[src/rtl/alu_pkg.sv]
// ---------------------------------------------------------------------------
// alu_pkg
// Shared definitions for the ALU front end:
//   - NB_OP      : opcode width (low NB_OP switches carry the opcode)
//   - OP_*       : the eight opcodes the ALU implements
//   - ld_mask_t  : one "has been loaded" bit per input field
//   - is_valid_op: 1 when an opcode is one the ALU implements
// ---------------------------------------------------------------------------
package alu_pkg;

    localparam int NB_OP = 6;

    localparam logic [NB_OP-1:0] OP_ADD = 6'b100000;
    localparam logic [NB_OP-1:0] OP_SUB = 6'b100010;
    localparam logic [NB_OP-1:0] OP_AND = 6'b100100;
    localparam logic [NB_OP-1:0] OP_OR  = 6'b100101;
    localparam logic [NB_OP-1:0] OP_XOR = 6'b100110;
    localparam logic [NB_OP-1:0] OP_NOR = 6'b100111;
    localparam logic [NB_OP-1:0] OP_SRA = 6'b000011;
    localparam logic [NB_OP-1:0] OP_SRL = 6'b000010;

    // Field order matches the {op,b,a} mask layout.
    typedef struct packed {
        logic op;
        logic b;
        logic a;
    } ld_mask_t;

    function automatic logic is_valid_op(input logic [NB_OP-1:0] i_op);
        case (i_op)
            OP_ADD, OP_SUB, OP_AND, OP_OR,
            OP_XOR, OP_NOR, OP_SRA, OP_SRL: is_valid_op = 1'b1;
            default:                        is_valid_op = 1'b0;
        endcase
    endfunction

endpackage

[src/rtl/btn_edge.sv]
// ---------------------------------------------------------------------------
// btn_edge
// Turns one raw, asynchronous push-button into a single-cycle press strobe.
// A 2-flop synchronizer brings the button into the i_clk domain; a press is
// reported once per button hold, and a new press needs the synchronized level
// to drop low for at least one cycle.
//
// Optional feature (macro ALU_LOADER_DEBOUNCE_EN):
//   defined   - a saturating counter runs while the synchronized level is
//               high; the press fires on the DEBOUNCE_CYCLES-1 -> DEBOUNCE_CYCLES
//               step, so shorter highs are ignored.
//   undefined - press = rising edge of the synchronized level.
//
// Ports:
//   i_clk    in  1  system clock
//   i_reset  in  1  synchronous, active-high reset
//   i_btn    in  1  raw button level
//   o_press  out 1  one-cycle press strobe (combinational from flops)
// ---------------------------------------------------------------------------
module btn_edge #(
    parameter int DEBOUNCE_CYCLES = 16
) (
    input  logic i_clk,
    input  logic i_reset,
    input  logic i_btn,
    output logic o_press
);

    logic r_sync_p0;
    logic r_sync_p1;

    // Stage p0/p1: two-flop synchronizer for the asynchronous button.
    always_ff @(posedge i_clk) begin
        if (i_reset) begin
            r_sync_p0 <= 1'b0;
            r_sync_p1 <= 1'b0;
        end else begin
            r_sync_p0 <= i_btn;
            r_sync_p1 <= r_sync_p0;
        end
    end

`ifdef ALU_LOADER_DEBOUNCE_EN
    localparam int              CW      = $clog2(DEBOUNCE_CYCLES + 1);
    localparam logic [CW-1:0]   CNT_MAX = CW'(DEBOUNCE_CYCLES);
    localparam logic [CW-1:0]   CNT_ARM = CW'(DEBOUNCE_CYCLES - 1);

    logic [CW-1:0] r_cnt_p2;

    function automatic logic [CW-1:0] sat_inc(input logic [CW-1:0] i_cnt);
        sat_inc = (i_cnt == CNT_MAX) ? i_cnt : i_cnt + CW'(1);
    endfunction

    // Stage p2: stable-high counter; saturation keeps a held button from
    // ever reaching the arming value again.
    always_ff @(posedge i_clk) begin
        if (i_reset || !r_sync_p1) begin
            r_cnt_p2 <= '0;
        end else begin
            r_cnt_p2 <= sat_inc(r_cnt_p2);
        end
    end

    assign o_press = r_sync_p1 && (r_cnt_p2 == CNT_ARM);
`else
    // Without debounce the count is unused; a non-positive value is still
    // treated as a broken configuration so both builds fail the same way.
    localparam logic DEB_OK = (DEBOUNCE_CYCLES >= 1);

    logic r_prev_p2;

    // Stage p2: previous synchronized level for rising-edge detection.
    always_ff @(posedge i_clk) begin
        if (i_reset) begin
            r_prev_p2 <= 1'b0;
        end else begin
            r_prev_p2 <= r_sync_p1;
        end
    end

    assign o_press = r_sync_p1 & ~r_prev_p2 & DEB_OK;
`endif

endmodule

[src/rtl/alu_input_loader.sv]
// ---------------------------------------------------------------------------
// alu_input_loader
// Board front end for the ALU. One shared switch bank is latched into
// operand A, operand B or the opcode, one field per button press, and held
// as stable registered ALU inputs. Unsupported opcodes are rejected and
// flagged; o_ready tells the ALU side that a full operand set is present.
//
// Optional feature: ALU_LOADER_DEBOUNCE_EN adds a DEBOUNCE_CYCLES stable-high
// requirement to each button path (see btn_edge).
//
// Ports:
//   i_clk        in  1          system clock
//   i_reset      in  1          synchronous, active-high reset
//   i_sw         in  NB_INPUTS  switch bank shared by all fields
//   i_btn_a      in  1          raw button: load operand A
//   i_btn_b      in  1          raw button: load operand B
//   i_btn_op     in  1          raw button: load opcode (low NB_OP switches)
//   o_dato_a     out NB_INPUTS  registered operand A
//   o_dato_b     out NB_INPUTS  registered operand B
//   o_operation  out NB_OP      registered opcode (ADD after reset)
//   o_ready      out 1          A, B and a valid op all loaded since reset
//   o_update     out 1          one-cycle pulse after a load with set complete
//   o_op_err     out 1          sticky unsupported-opcode flag
// ---------------------------------------------------------------------------
import alu_pkg::*;

module alu_input_loader #(
    parameter int NB_INPUTS       = 8,
    parameter int NB_OP           = alu_pkg::NB_OP,
    parameter int DEBOUNCE_CYCLES = 16
) (
    input  logic                 i_clk,
    input  logic                 i_reset,
    input  logic [NB_INPUTS-1:0] i_sw,
    input  logic                 i_btn_a,
    input  logic                 i_btn_b,
    input  logic                 i_btn_op,
    output logic [NB_INPUTS-1:0] o_dato_a,
    output logic [NB_INPUTS-1:0] o_dato_b,
    output logic [NB_OP-1:0]     o_operation,
    output logic                 o_ready,
    output logic                 o_update,
    output logic                 o_op_err
);

    localparam logic [NB_OP-1:0] OP_RESET = OP_ADD;

    logic             w_press_a;
    logic             w_press_b;
    logic             w_press_op;
    logic [NB_OP-1:0] w_op_sw;
    logic             w_op_ok;
    logic             w_op_rej;
    ld_mask_t         w_ld;
    ld_mask_t         w_mask_nxt;

    logic [NB_INPUTS-1:0] r_dato_a;
    logic [NB_INPUTS-1:0] r_dato_b;
    logic [NB_OP-1:0]     r_operation;
    ld_mask_t             r_mask;
    logic                 r_ready;
    logic                 r_update;
    logic                 r_op_err;

    // Stage p0..p2: per-button synchronize and press detect.
    btn_edge #(.DEBOUNCE_CYCLES(DEBOUNCE_CYCLES)) u_btn_a (
        .i_clk   (i_clk),
        .i_reset (i_reset),
        .i_btn   (i_btn_a),
        .o_press (w_press_a)
    );

    btn_edge #(.DEBOUNCE_CYCLES(DEBOUNCE_CYCLES)) u_btn_b (
        .i_clk   (i_clk),
        .i_reset (i_reset),
        .i_btn   (i_btn_b),
        .o_press (w_press_b)
    );

    btn_edge #(.DEBOUNCE_CYCLES(DEBOUNCE_CYCLES)) u_btn_op (
        .i_clk   (i_clk),
        .i_reset (i_reset),
        .i_btn   (i_btn_op),
        .o_press (w_press_op)
    );

    assign w_op_sw  = i_sw[NB_OP-1:0];
    assign w_op_ok  = is_valid_op(w_op_sw);
    assign w_op_rej = w_press_op & ~w_op_ok;

    // Accepted loads; a rejected opcode leaves both o_operation and its mask
    // bit alone, so it can never complete the operand set.
    always_comb begin
        w_ld       = '0;
        w_ld.a     = w_press_a;
        w_ld.b     = w_press_b;
        w_ld.op    = w_press_op & w_op_ok;
        w_mask_nxt = ld_mask_t'(r_mask | w_ld);
    end

    // Stage p3: field registers and status. Ready and update look at the
    // post-load mask so they rise at the completing load edge.
    always_ff @(posedge i_clk) begin
        if (i_reset) begin
            r_dato_a    <= '0;
            r_dato_b    <= '0;
            r_operation <= OP_RESET;
            r_mask      <= '0;
            r_ready     <= 1'b0;
            r_update    <= 1'b0;
            r_op_err    <= 1'b0;
        end else begin
            if (w_ld.a) begin
                r_dato_a <= i_sw;
            end
            if (w_ld.b) begin
                r_dato_b <= i_sw;
            end
            if (w_ld.op) begin
                r_operation <= w_op_sw;
            end

            r_mask   <= w_mask_nxt;
            r_ready  <= &w_mask_nxt;
            // Simultaneous loads collapse into a single pulse.
            r_update <= (|w_ld) & (&w_mask_nxt);

            if (w_ld.op) begin
                r_op_err <= 1'b0;
            end else if (w_op_rej) begin
                r_op_err <= 1'b1;
            end
        end
    end

    assign o_dato_a    = r_dato_a;
    assign o_dato_b    = r_dato_b;
    assign o_operation = r_operation;
    assign o_ready     = r_ready;
    assign o_update    = r_update;
    assign o_op_err    = r_op_err;

endmodule

[config.mk]
export PLATFORM = ihp-sg13g2
export DESIGN_NAME = alu_input_loader
export DESIGN_NICKNAME = d
export VERILOG_FILES = /design/src/rtl/alu_pkg.sv /design/src/rtl/btn_edge.sv /design/src/rtl/alu_input_loader.sv
export SDC_FILE = /design/constraint.sdc
export NUM_CORES = 1
export LEC_CHECK = 0
export BUFFER_PORTS_ARGS = -buffer_cell sg13g2_buf_2
export CAP_MARGIN = 15
export CELL_PAD_IN_SITES_DETAIL_PLACEMENT = 0
export CELL_PAD_IN_SITES_GLOBAL_PLACEMENT = 1
export CORE_MARGIN = 18
export CORE_UTILIZATION = 46
export CTS_CLUSTER_DIAMETER = 200
export DETAILED_ROUTE_END_ITERATION = 8
export PLACE_DENSITY_LB_ADDON = 0.3
export SETUP_SLACK_MARGIN = 0.2
export SYNTH_ARGS = -nofsm -noshare
export SYNTH_HDL_FRONTEND = slang
export SYNTH_SLANG_ARGS = --single-unit
[constraint.sdc]
create_clock -name i_clk -period 1.6 [get_ports i_clk]
set_input_delay 0.32 -clock i_clk [delete_from_list [all_inputs] [get_ports i_clk]]
set_output_delay 0.32 -clock i_clk [all_outputs]
set_load 0.02 [all_outputs]
==> results of run 1 <==
## worst min path at each step
stage | start | end | slack (ps) | depth (start not counted)
after floorplan | u_btn_a.r_sync_p0 | u_btn_a.r_sync_p1 | 250 | 1
after global placement | u_btn_a.r_sync_p0 | u_btn_a.r_sync_p1 | 250 | 1
after detailed placement | u_btn_a.r_sync_p0 | u_btn_a.r_sync_p1 | 250 | 1
after CTS | i_btn_op | u_btn_op.r_sync_p0 | 240 | 2
after global routing | i_btn_op | u_btn_op.r_sync_p0 | 230 | 2
final | i_btn_op | u_btn_op.r_sync_p0 | 250 | 2
## kinds of logic (layout without fill, tap and decap cells)
logic type             count (synthesis)  count (layout)  synth area share
multiplexers                           2               2           0.01317
flip-flops                            37              37            0.6577
buffers and inverters                 13              63           0.03028
other                                  1              37          0.002633
AND/OR/NAND/NOR                       67              67            0.2047
AO/OA/AOI/OAI                         26              26           0.09150
## cells in the final DEF (no fill, tap or decap), drive strengths merged
cell type  Yosys  layout
buf            6      53
dfrbpq        37      37
tiehi          1      37
nand2         33      33
a21oi         22      22
nor2b         14      14
inv            7      10
and2           5       5
nand2b         5       5
nor2           4       4
mux2           2       2
a221oi         2       2
nor3           2       2
and3           1       1
or3            1       1
or2            1       1
nand3          1       1
a21o           1       1
a22oi          1       1
## layer usage
metal | routed length [µm] | track usage | vias to the layer above
Metal5 | 0 | 0 | -
Metal4 | 79 | 0 | 0
Metal3 | 2016 | 0.08369 | 11
Metal2 | 2555 | 0.1444 | 482
Metal1 | - | - | 636
## power by group through the flow
stage / logic (W) / clock network [W] / registers [W]
final: 0.0000936 / 0.000415 / 0.00128
after global routing: 0.000106 / 0.000465 / 0.00129
after CTS: 0.0000936 / 0.000428 / 0.00128
after detailed placement: 0.0000932 / 0 / 0.00130
after global placement: 0.0000915 / 0 / 0.00130
after floorplan: 0.0000474 / 0 / 0.00131
## state kept, by name, indices dropped and copies added (netlist names)
register	count
o_dato_a	8
o_dato_b	8
o_operation	6
r_mask	3
o_op_err	1
o_ready	1
o_update	1
u_btn_a.r_prev_p2	1
u_btn_a.r_sync_p0	1
u_btn_a.r_sync_p1	1
u_btn_b.r_prev_p2	1
u_btn_b.r_sync_p0	1
u_btn_b.r_sync_p1	1
u_btn_op.r_prev_p2	1
u_btn_op.r_sync_p0	1
u_btn_op.r_sync_p1	1
## through the flow
step           cell area [µm²]  power [W]  utilization  hold WS [ps]
2_1_floorplan             3017   0.001354            -         246.4
3_3_place_gp              3358   0.001390       0.5784         248.8
3_5_place_dp              3358   0.001392       0.5784         253.0
4_1_cts                   3505   0.001807       0.6038         240.2
5_1_grt                   3505   0.001857       0.6038         231.6
6_report                  3505   0.001793       0.6038         246.9
## worst register-to-register path: stages, from the launching register on
cell	delay (ps)
sg13g2_dfrbpq_1	190
sg13g2_nor2b_1	300
sg13g2_buf_1	190
sg13g2_nand2_1	80
sg13g2_a21oi_1	60
## final cells by class
cell class / count / area [µm²] / area share
Clock buffer: 9 / 130.6 / 0.03727
Clock inverter: 3 / 16.33 / 0.004658
Inverter: 7 / 38.10 / 0.01087
Multi-Input combinational cell: 95 / 852.8 / 0.2433
Sequential cell: 37 / 1813 / 0.5171
Tie cell: 37 / 268.5 / 0.07660
Timing Repair Buffer: 44 / 386.5 / 0.1102
==> results.env, run 1 <==
TIMING_WORST_SLEW_PIN_VALUE_PS=321.3
SYNTH_SEQ_CELLS=37
CRIT_START='u_btn_a.r_sync_p1'
FLOORPLAN.INITIALDENSITY=0.4747
INITIALDRTVIOLATIONCOUNT=52
WORSTSKEWPAIRLATENCY_PS=220
DETAILEDROUTE.FIRSTPASSITERATIONCOUNT=4
ROUTE.DETAILED.VIAS_PER_INST=4.866
SYNTH_AREA_PER_CELL_UM2=18.88
SYNTH.MOST_COMMON_CELL='sg13g2_dfrbpq_1'
FILLERS=321
REGTOREGENDPOINT='o_dato_a[6]'
ANTENNA_FOUND_INITIAL=0
SYNTH_TOP_AREA_SHARE=0.6577
CTS_CLK_PIN_SLEW_WORST_PATHS_PS=40
ENDPOINT_KIND='flop'
PORT_BUFS=37
LAYOUT-AREA-OVERHEAD-VS-SYNTH_PCT=27.19
SKEW_PS=2.884
POWER_SWITCHING_SHARE=0.1497
WORST_HOLD_PATH_TYPE='in2reg'
DRT_DRC_VIOLATIONS_LEFT=0
YS_WARN_COUNT=1
HIGHEST_CELL_DELAY_ON_THE_WORST_TIMING_PATH_PS=300
CP_SLOWEST_CELL='sg13g2_nor2b_1'
PLACEABLECOREAREA_MM2=0.005806
SYNTHCELLS=146
SYNTH.YOSYS.SEQ_AREA_SHARE=0.6577
FLOORPLAN.DIE.WIDTH_UM=113.4
MAXIMUM_CAPACITANCE_VIOLATIONS=0
R2R-START='u_btn_a.r_sync_p1'
STATUS='complete, no violations'
DIE_AREA_MM2=0.01286
CELL_ROW_COUNT=20
TIMING.SETUP.CRITICAL_PATH_CLASS='reg2reg'
FINAL_MAX_SLEW_VIOLS=0
START_KIND='flop'
POSTCTSSETUPBUFFERS=0
WORST_SLEW_MARGIN_REL=0.8718
NUMBER_OF_MAX_FANOUT_VIOLATIONS_IN_THE_FINAL_REPORT=0
SYNTHDOMINANTAREACELLTYPE='sg13g2_dfrbpq_1'
POSTLAYOUTSETUPSLACKWORST_PS=642.8
CTS_INSERTED_BUFFERS=9
SETUP.WORST_PATH.END='o_dato_a[6]'
PLACED_CELLS=220
FINALWIRELENGTH_UM=4651
GRT_USE_TOTAL=0.05518
CELLLEAKAGEPOWER_nW=156.8
TIMING_HOLD_VIOLATIONS_FINAL=0
TOP_CELLS_BY_AREA_SYNTH='sg13g2_dfrbpq_1 (66%), sg13g2_nand2_1 (8.4%), sg13g2_a21oi_1 (7.2%)'
TIMING.CRITICAL_PATH.REQUIRED_PS=1690
P_SEQ_FRAC=0.717
POWER_FRAC_CLOCK=0.231
LAYOUT-DRIVE-GT1-SHARE=0.2112
COMB_POWER_SHARE=0.052
GRT_FIRST_PASS_WIRELENGTH_UM=7473
SETUP_VIOLATION_TOTAL_IN_THE_FINAL_TIMING_REPORT=0
LAYOUT.CELLS.NON_FILLER=232
CRITICAL_PATH_PEAK_FANOUT=7
GRT_MAX_DEGREE=9
WL_PER_CELL_UM=20.05
FINALCRITPERIODSHARE=0.5983
POWER.NET_SWITCHING_W=0.0002684
WORSTSETUPPATHDEPTH=4
P_PER_AREA_mW_PER_MM2=511.5
CTS_MAX_LEVEL=3
ANTENNA_VIOLATING_NETS_POST_ROUTE=0
BUFFERS_AND_INVERTERS_ON_THE_WORST_PATH=1
HOLD_BUFFERS=0
GLOBALROUTE.TOTALOVERFLOW=0
VDD.IR_DROP.WORST_V=0.008488
CTS_TREE='built'
CLK_PATH_BUF_DEPTH=2
SETUP_SLACK_PLACEMENT_PS=486.1
CTS_ROOT_BUFFER='sg13g2_buf_4'
ANTENNA_DIODE_COUNT=0
NUM_TAP_CELLS=0
POST_CTS.RESIZED_INSTANCES=0
CRITPATHTOPFAMILY='simple AND/OR/NAND/NOR gates'
POST_SYNTH_INSTANCE_AREA_MM2=0.002756
FIN_TNS_SETUP_PS=0
FF2FF_SETUP_SLACK_PS=640
SERIES_OF_CELL_INSTANCES_ALONG_THE_CRITICAL_PATH='nor2b_1 -> buf_1 -> nand2_1 -> a21oi_1'
CTS.SINKS=37
YS_TYPES=23
GPL.FINAL_WEIGHTED_CONGESTION=0.4693
LAYOUT.NETS=244
DESIGN.PORTCOUNT=38
GRT_SETUP_UNREPAIRED='false'
FP.DIEH_UM=113.4
NUM_VIAS=1129
CLOCK_PERIOD_MINUS_WORST_SLACK_PS=957.2
SYNTH_COMMONEST_CELLS='sg13g2_dfrbpq_1 (37), sg13g2_nand2_1 (32), sg13g2_a21oi_1 (22), sg13g2_nor2b_1 (14), sg13g2_inv_1 (7)'
MAX_CLOCK_FREQ_MHz=1045
WORST_REG_TO_REG_CELLS=4
SYNTH_TOP_FLOP_CELL='sg13g2_dfrbpq_1'
DETAILED_PLACE_HPWL_UM=3622
WORSTPATHARRIVAL_PS=1050
CELLINTERNALPOWER_W=0.001524
GRT_PASS1_VIAS=1254
Note: power is estimated with default switching activity, not from simulation.
==> run 2, diff against run 1 <==
- CORE_UTILIZATION: 46 -> 38
- clock period: 1.6 -> 0.83 ns (I/O delays scaled with it)
==> run 2 against run 1 <==
Effect of this change:
- sequential share of layout area down 11 points
- final area up 32%
- the flow now finishes with violations (negative setup slack)
- critical path type unchanged
- global-route usage decreased by 0.19 points
- flip-flop and latch count unchanged
- utilization increased by 5.3 points
- clock power increased by 93%
- die area increased by 14%
==> results.env, run 2 (synthesis results as in run 1) <==
SETUP_SLACK_PLACEMENT_PS=-94.04  # -580.1 ps
DETAILEDROUTE.FIRSTPASSITERATIONCOUNT=4  # unchanged
NUM_TAP_CELLS=0  # unchanged
HOLD_BUFFERS=0  # unchanged
STATUS='finished with violations'
FINALCRITPERIODSHARE=1.010  # +0.4122
SKEW_PS=3.525  # +0.6414 ps
CTS_TREE='built'
VDD.IR_DROP.WORST_V=0.005569  # -34%
CTS.SINKS=37  # unchanged
UTILIZATION=0.6565  # +0.05276
MAXIMUM_CAPACITANCE_VIOLATIONS=0  # unchanged
GRT_SETUP_UNREPAIRED='true'
DIE_AREA_MM2=0.01468  # +14%
CELLLEAKAGEPOWER_nW=189.6  # +21%
VIOLATIONS='negative setup slack'
FILLERS=354  # +10%
SEQCELLAREA_MM2=0.001858  # +2.5%
METAL4ROUTEDLENGTH_UM=35  # -56%
GRT_PASS1_VIAS=1368  # +9.1%
DRT_DRC_VIOLATIONS_LEFT=0  # unchanged
P_PER_AREA_mW_PER_MM2=783.3  # +53%
FIN_TNS_SETUP_PS=-17.15  # -17.15 ps
METAL3WIRELENGTH_UM=2208  # +9.5%
CLK_PATH_BUF_DEPTH=2  # unchanged
GRT_FIRST_PASS_WIRELENGTH_UM=8395  # +12%
TIMING_WORST_SLEW_PIN_VALUE_PS=173.3  # -148.0 ps
LAYOUT-DRIVE-GT1-SHARE=0.4964  # +0.2852
LAYOUT.CELLS.MOST_COMMON='sg13g2_buf_1'
DESIGN.PORTCOUNT=38  # unchanged
LAYOUT-AREA-OVERHEAD-VS-SYNTH_PCT=67.35
WORST_HOLD_PATH_TYPE='in2reg'
FLOORPLAN.DIE.WIDTH_UM=121.2  # +6.8%
FINAL_MAX_SLEW_VIOLS=0  # unchanged
WORSTPATHARRIVAL_PS=920  # -130 ps
GRT_USE_TOTAL=0.05329  # -0.001897
MAX_CLOCK_FREQ_MHz=1192  # +14%
ROUTE.DETAILED.VIAS_PER_INST=4.619  # -5.1%
TIMING.CRITICAL_PATH.REQUIRED_PS=910  # -780 ps
FINALWIRELENGTH_UM=5444  # +17%
NUMBER_OF_MAX_FANOUT_VIOLATIONS_IN_THE_FINAL_REPORT=0  # unchanged
CP_SLOWEST_CELL='sg13g2_dfrbpq_1'
CTS_MAX_LEVEL=3  # unchanged
POSTLAYOUTSETUPSLACKWORST_PS=-8.663  # -651.4 ps
ANTENNA_VIOLATING_NETS_POST_ROUTE=0  # unchanged
ENDPOINT_KIND='flop'
TIMING.SETUP.CRITICAL_PATH_CLASS='reg2reg'
CTS_CLK_PIN_SLEW_WORST_PATHS_PS=40  # about the same
PLACEABLECOREAREA_MM2=0.007025  # +21%
DETAILED_PLACE_HPWL_UM=3858  # +6.5%
NUM_VIAS=1284  # +14%
WL_METAL2_UM=3200  # +25%
LAYOUT.NETS=290  # +19%
TOTAL_POWER_W=0.003613  # +100%
GPL.FINAL_WEIGHTED_CONGESTION=0.4677  # -0.34%
TIMING_HOLD_VIOLATIONS_FINAL=0  # unchanged
FLOORPLAN.INITIALDENSITY=0.3923  # -0.08238
WORST_SLEW_MARGIN_REL=0.9309  # +0.05903
FP.DIEH_UM=121.2  # +6.8%
START_KIND='flop'
FINALHOLDWORSTSLACK_PS=92.99  # -153.9 ps
CRITICAL_PATH_PEAK_FANOUT=8  # +1
CELL_ROW_COUNT=22  # +10%
HIGHEST_CELL_DELAY_ON_THE_WORST_TIMING_PATH_PS=170  # -130 ps
INITIALDRTVIOLATIONCOUNT=38  # -27%
GRT_MAX_DEGREE=9  # unchanged
CLOCK_PERIOD_MINUS_WORST_SLACK_PS=838.7  # -118.6 ps
MULTIINPUTGATEAREA_MM2=0.001069  # +25%
ANTENNA_DIODE_COUNT=0  # unchanged
SETUP_VIOLATION_TOTAL_IN_THE_FINAL_TIMING_REPORT=3  # +3
MOST-COMMON-LAYOUT-CELLS='sg13g2_buf_1 (38), sg13g2_tiehi (37), sg13g2_buf_8 (33), sg13g2_dfrbpq_2 (25), sg13g2_nand2_2 (24)'
CTS_INSERTED_BUFFERS=9  # unchanged
CTS_ROOT_BUFFER='sg13g2_buf_4'
ANTENNA_FOUND_INITIAL=0  # unchanged
SERIES_OF_CELL_INSTANCES_ALONG_THE_CRITICAL_PATH='nand2b_2 -> nor3_2 -> buf_8 -> nand2_2 -> a221oi_1'
WL_PER_CELL_UM=19.58  # -2.3%
GLOBALROUTE.TOTALOVERFLOW=0  # unchanged
PORT_BUFS=37  # unchanged
WORSTSKEWPAIRLATENCY_PS=220  # about the same
-- run 2: per-stage QoR --
stage	cells	cell area, µm²
2_1_floorplan	182	3023
3_3_place_gp	235	3511
3_5_place_dp	235	3511
4_1_cts	269	4443
5_1_grt	278	4612
6_report	278	4612
-- run 2: repair_timing --
item / CTS / global route
gates resized for setup: 92 / 18
pin swaps: 17 / 12
setup endpoints to repair: 53 / 53
setup buffers: 22 / 9
-- run 2: area by class of cell --
| class | instances | area share |
|---|---|---|
| inverters | 7 | 0.008261 |
| flip-flops and latches | 37 | 0.4028 |
| clock inverters | 3 | 0.003541 |
| multi-input cells | 95 | 0.2317 |
| clock buffers | 9 | 0.02832 |
| repair buffers | 90 | 0.2671 |
| tie cells | 37 | 0.05822 |
-- run 2: worst max-delay path: cells and delay by family (launching register included) --
family | cells | cell delay (ps)
simple gates | 3 | 270
flops | 1 | 170
compound gates | 1 | 150
buf+inv | 1 | 110
-- run 2: metal layers --
metal   vias to the layer above  part of all wire  global-route usage
Metal4                        0            0.0064                   0
Metal5                        -                 0                   0
Metal1                      734                 -                   -
Metal3                       10              0.41             0.08061
Metal2                      540              0.59              0.1395
-- run 2: final timing paths --
check / from / endpoint / slack (ps) / cells past startpoint
max: u_btn_op.r_prev_p2 / o_update / -9 / 5
min: i_btn_a / u_btn_a.r_sync_p0 / 90 / 2
max reg2reg: u_btn_op.r_prev_p2 / o_update / -9 / 5
min reg2reg: u_btn_b.r_sync_p0 / u_btn_b.r_sync_p1 / 260 / 1
-- run 2: power by group --
part,switching (W),internal (W)
Sequential,0.0000209,0.00248
Clock,0.000393,0.000407
Combinational,0.000150,0.000166
Total,0.000564,0.00305
==> run 3, diff against run 2 <==
- ABC_AREA: default -> 1
==> run 3 against run 2 <==
Effect of this change:
- the flow now finishes without violations
- final cell count grew 1.8%
- via count grew 1.9%
- hold slack lost 2.8 ps
- global-route usage grew 0.094 points
- clock skew grew 0.94 ps
- critical path type unchanged
- largest power group unchanged
==> results.env, run 3 <==
STATUS='complete, no violations'
GRT_FIRST_PASS_WIRELENGTH_UM=8589  # +2.3%
HIGHEST_CELL_DELAY_ON_THE_WORST_TIMING_PATH_PS=190  # +20 ps
PLACEABLECOREAREA_MM2=0.007065  # +0.57%
TIMING.CRITICAL_PATH.REQUIRED_PS=940  # +30 ps
TIMING_HOLD_VIOLATIONS_FINAL=0  # unchanged
CELLLEAKAGEPOWER_nW=192.6  # +1.6%
R2R-START='u_btn_op.r_prev_p2'
SYNTHCELLS=145  # -0.68%
ANTENNA_DIODE_COUNT=0  # unchanged
GRT_MAX_DEGREE=9  # unchanged
P_PER_AREA_mW_PER_MM2=799.5  # +2.1%
SKEW_PS=4.468  # +0.9434 ps
ROUTE.DETAILED.VIAS_PER_INST=4.622  # about the same
TIMING.SETUP.CRITICAL_PATH_CLASS='reg2reg'
LAYOUT-DRIVE-GT1-SHARE=0.4700  # -0.02644
YS_WARN_COUNT=1  # unchanged
ENDPOINT_KIND='flop'
DESIGN.PORTCOUNT=38  # unchanged
SYNTH_AREA_PER_CELL_UM2=19.17  # +1.6%
DRT_DRC_VIOLATIONS_LEFT=0  # unchanged
ANTENNA_FOUND_INITIAL=0  # unchanged
WORSTSKEWPAIRLATENCY_PS=230  # about the same
SYNTH.YOSYS.SEQ_AREA_SHARE=0.6521  # -0.005590
DIE_AREA_MM2=0.01477  # +0.59%
NUMBER_OF_MAX_FANOUT_VIOLATIONS_IN_THE_FINAL_REPORT=0  # unchanged
WORST_HOLD_PATH_TYPE='in2reg'
CTS.SINKS=37  # unchanged
GRT_PASS1_VIAS=1383  # +1.1%
FF2FF_SETUP_SLACK_PS=20  # +30 ps
TIMING.HOLD.WORST_ENDPOINT='u_btn_op.r_sync_p0'
FLOORPLAN.INITIALDENSITY=0.3934  # +0.001122
LAYOUT.CELLS.NON_FILLER=283  # +1.8%
SYNTH_TOP_AREA_SHARE=0.6521  # -0.005590
NUM_VIAS=1308  # +1.9%
CTS_ROOT_BUFFER='sg13g2_buf_4'
CP_SLOWEST_CELL='sg13g2_dfrbpq_2'
TOTAL_POWER_W=0.003711  # +2.7%
GLOBALROUTE.TOTALOVERFLOW=0  # unchanged
DETAILEDROUTE.FIRSTPASSITERATIONCOUNT=4  # unchanged
MIN_FROM='i_btn_op'
CLK_PATH_BUF_DEPTH=2  # unchanged
START_KIND='flop'
LAYOUT.NETS=295  # +1.7%
LAYOUT.CELLS.MOST_COMMON='sg13g2_buf_1'
PLACED_AREA_MM2=0.003574  # +1.8%
METAL3WIRELENGTH_UM=2272  # +2.9%
INITIALDRTVIOLATIONCOUNT=39  # +2.6%
CTS_TREE='built'
LAYOUT-AREA-OVERHEAD-VS-SYNTH_PCT=66.97
POST_SYNTH_INSTANCE_AREA_MM2=0.002780  # +0.86%
FP.DIEH_UM=121.5  # +0.30%
MOST-COMMON-LAYOUT-CELLS='sg13g2_buf_1 (42), sg13g2_tiehi (37), sg13g2_buf_8 (31), sg13g2_dfrbpq_2 (28), sg13g2_buf_2 (20)'
CTS_CLK_PIN_SLEW_WORST_PATHS_PS=40  # about the same
WL_PER_CELL_UM=19.25  # -1.7%
GRT_USE_TOTAL=0.05422  # +0.0009364
NUM_TAP_CELLS=0  # unchanged
MAXIMUM_CAPACITANCE_VIOLATIONS=0  # unchanged
METAL4ROUTEDLENGTH_UM=132  # +280%
TOP_CELLS_BY_AREA_SYNTH='sg13g2_dfrbpq_1 (65%), sg13g2_a21oi_1 (6.2%), sg13g2_o21ai_1 (5.5%)'
PORT_BUFS=37  # unchanged
PLACED_CELLS=232  # -1.3%
FINAL_MAX_SLEW_VIOLS=0  # unchanged
CTS_MAX_LEVEL=3  # unchanged
TIMING_WORST_SLEW_PIN_VALUE_PS=127.9  # -45.37 ps
CTS_INSERTED_BUFFERS=9  # unchanged
FINALCRITPERIODSHARE=0.9800  # -0.03043
HOLD-PATH-CELL-COUNT=2  # unchanged
REGTOREGENDPOINT='o_operation[3]'
SYNTH.MOST_COMMON_CELL='sg13g2_dfrbpq_1'
SERIES_OF_CELL_INSTANCES_ALONG_THE_CRITICAL_PATH='inv_2 -> nand2_2 -> nor2_2 -> nand3_1 -> buf_2 -> buf_1 -> and3_1'
GPL.FINAL_WEIGHTED_CONGESTION=0.4852  # +3.7%
SYNTH_COMMONEST_CELLS='sg13g2_dfrbpq_1 (37), sg13g2_a21oi_1 (19), sg13g2_o21ai_1 (17), sg13g2_nor2_1 (13), sg13g2_nand2_1 (12)'
FINISH.INSTANCE_AREA_MM2=0.004641  # +0.63%
SYNTH_TOP_FLOP_CELL='sg13g2_dfrbpq_1'
FLOORPLAN.DIE.WIDTH_UM=121.5  # +0.30%
SYNTHDOMINANTAREACELLTYPE='sg13g2_dfrbpq_1'
FINALWIRELENGTH_UM=5447  # about the same
SETUP_VIOLATION_TOTAL_IN_THE_FINAL_TIMING_REPORT=0  # -3
WL_METAL2_UM=3041  # -5.0%
FINALHOLDWORSTSLACK_PS=90.16  # -2.836 ps
CLOCK_PERIOD_MINUS_WORST_SLACK_PS=813.4  # -25.26 ps
CELL_ROW_COUNT=22  # unchanged
YS_TYPES=22  # -4.3%
WORSTPATHARRIVAL_PS=920  # about the same
CRITICAL_PATH_PEAK_FANOUT=4  # -4
GRT_SETUP_UNREPAIRED='true'
ANTENNA_VIOLATING_NETS_POST_ROUTE=0  # unchanged
MAX_CLOCK_FREQ_MHz=1229  # +3.1%
WORST_SLEW_MARGIN_REL=0.9490  # +0.01809
VDD.IR_DROP.WORST_V=0.007809  # +40%
WORST_REG_TO_REG_CELLS=7  # +2
DETAILED_PLACE_HPWL_UM=3814  # -1.2%
SYNTH_SEQ_CELLS=37  # unchanged
run 3: changes by cell type after synthesis, sizes merged, moves of 5 or more:
cell and delta:
inv +8, nor2b -6, nor2 +13, o21ai +17
and2 -5, nand2 -19
run 3: critical path: cells and delay by family, from the launching register on:
kind | cells | cell delay (ps)
DFF | 1 | 190
buffers and inverters | 3 | 220
and+or+nand+nor | 4 | 270
run 3: what timing repair did:
action | 4_1_cts | 5_1_grt
setup buffers | 33 | 6
hold buffers | 0 | 0
gates resized for setup | 61 | 13
setup endpoints to repair | 52 | 53
hold endpoints to repair | 0 | 0
pin swaps | 5 | 6
run 3: layout make-up:
type | count | area [µm²]
multi-input cells | 86 | 890.9
clock buffers | 9 | 130.6
flip-flops and latches | 37 | 1863
clock inverters | 3 | 16.33
inverters | 15 | 117.9
tie cells | 37 | 268.5
fillers | 365 | 2424
repair buffers | 96 | 1354
run 3: stage by stage:
step	setup slack [ps]	setup TNS (ps)	utilization
after global routing	-63.57	-296.7	0.6569
after global placement	-4.255	-6.701	0.5059
final	16.59	0	0.6569
after floorplan	93.96	0	-
after detailed placement	-41.13	-102.8	0.5059
after CTS	32.85	0	0.6348
run 3: routing by layer:
layer | part of all wire | GRT usage | vias to the layer above
Metal1 | - | - | 739
Metal2 | 0.56 | 0.1403 | 535
Metal3 | 0.42 | 0.08329 | 34
Metal4 | 0.024 | 0 | 0
Metal5 | 0 | 0 | -
run 3: report_power, final:
part / total, W / internal, W / switching (W)
combinational: 0.000371 / 0.000201 / 0.000170
clock: 0.000818 / 0.000408 / 0.000411
sequential: 0.00252 / 0.00250 / 0.0000260
total: 0.00371 / 0.00310 / 0.000607
run 3: logic make-up (layout without fill, tap and decap cells):
group	after synthesis	after routing	share of synthesized area
flip-flops	37	37	0.6521
AO/OA/AOI/OAI	36	36	0.1175
AND/OR/NAND/NOR	50	50	0.1612
other	1	37	0.002611
buffers and inverters	21	123	0.06658
run 3: worst max-delay path by stage:
stage,start,end,slack [ps],cells past startpoint
after global placement,i_sw[3],o_update,-4,9
after CTS,u_btn_op.r_prev_p2,o_operation[1],30,7
after global routing,u_btn_op.r_prev_p2,o_operation[1],-60,7
after detailed placement,i_sw[2],o_operation[1],-40,8
final,u_btn_op.r_prev_p2,o_operation[3],20,7
after floorplan,u_btn_b.r_sync_p1,o_update,90,6
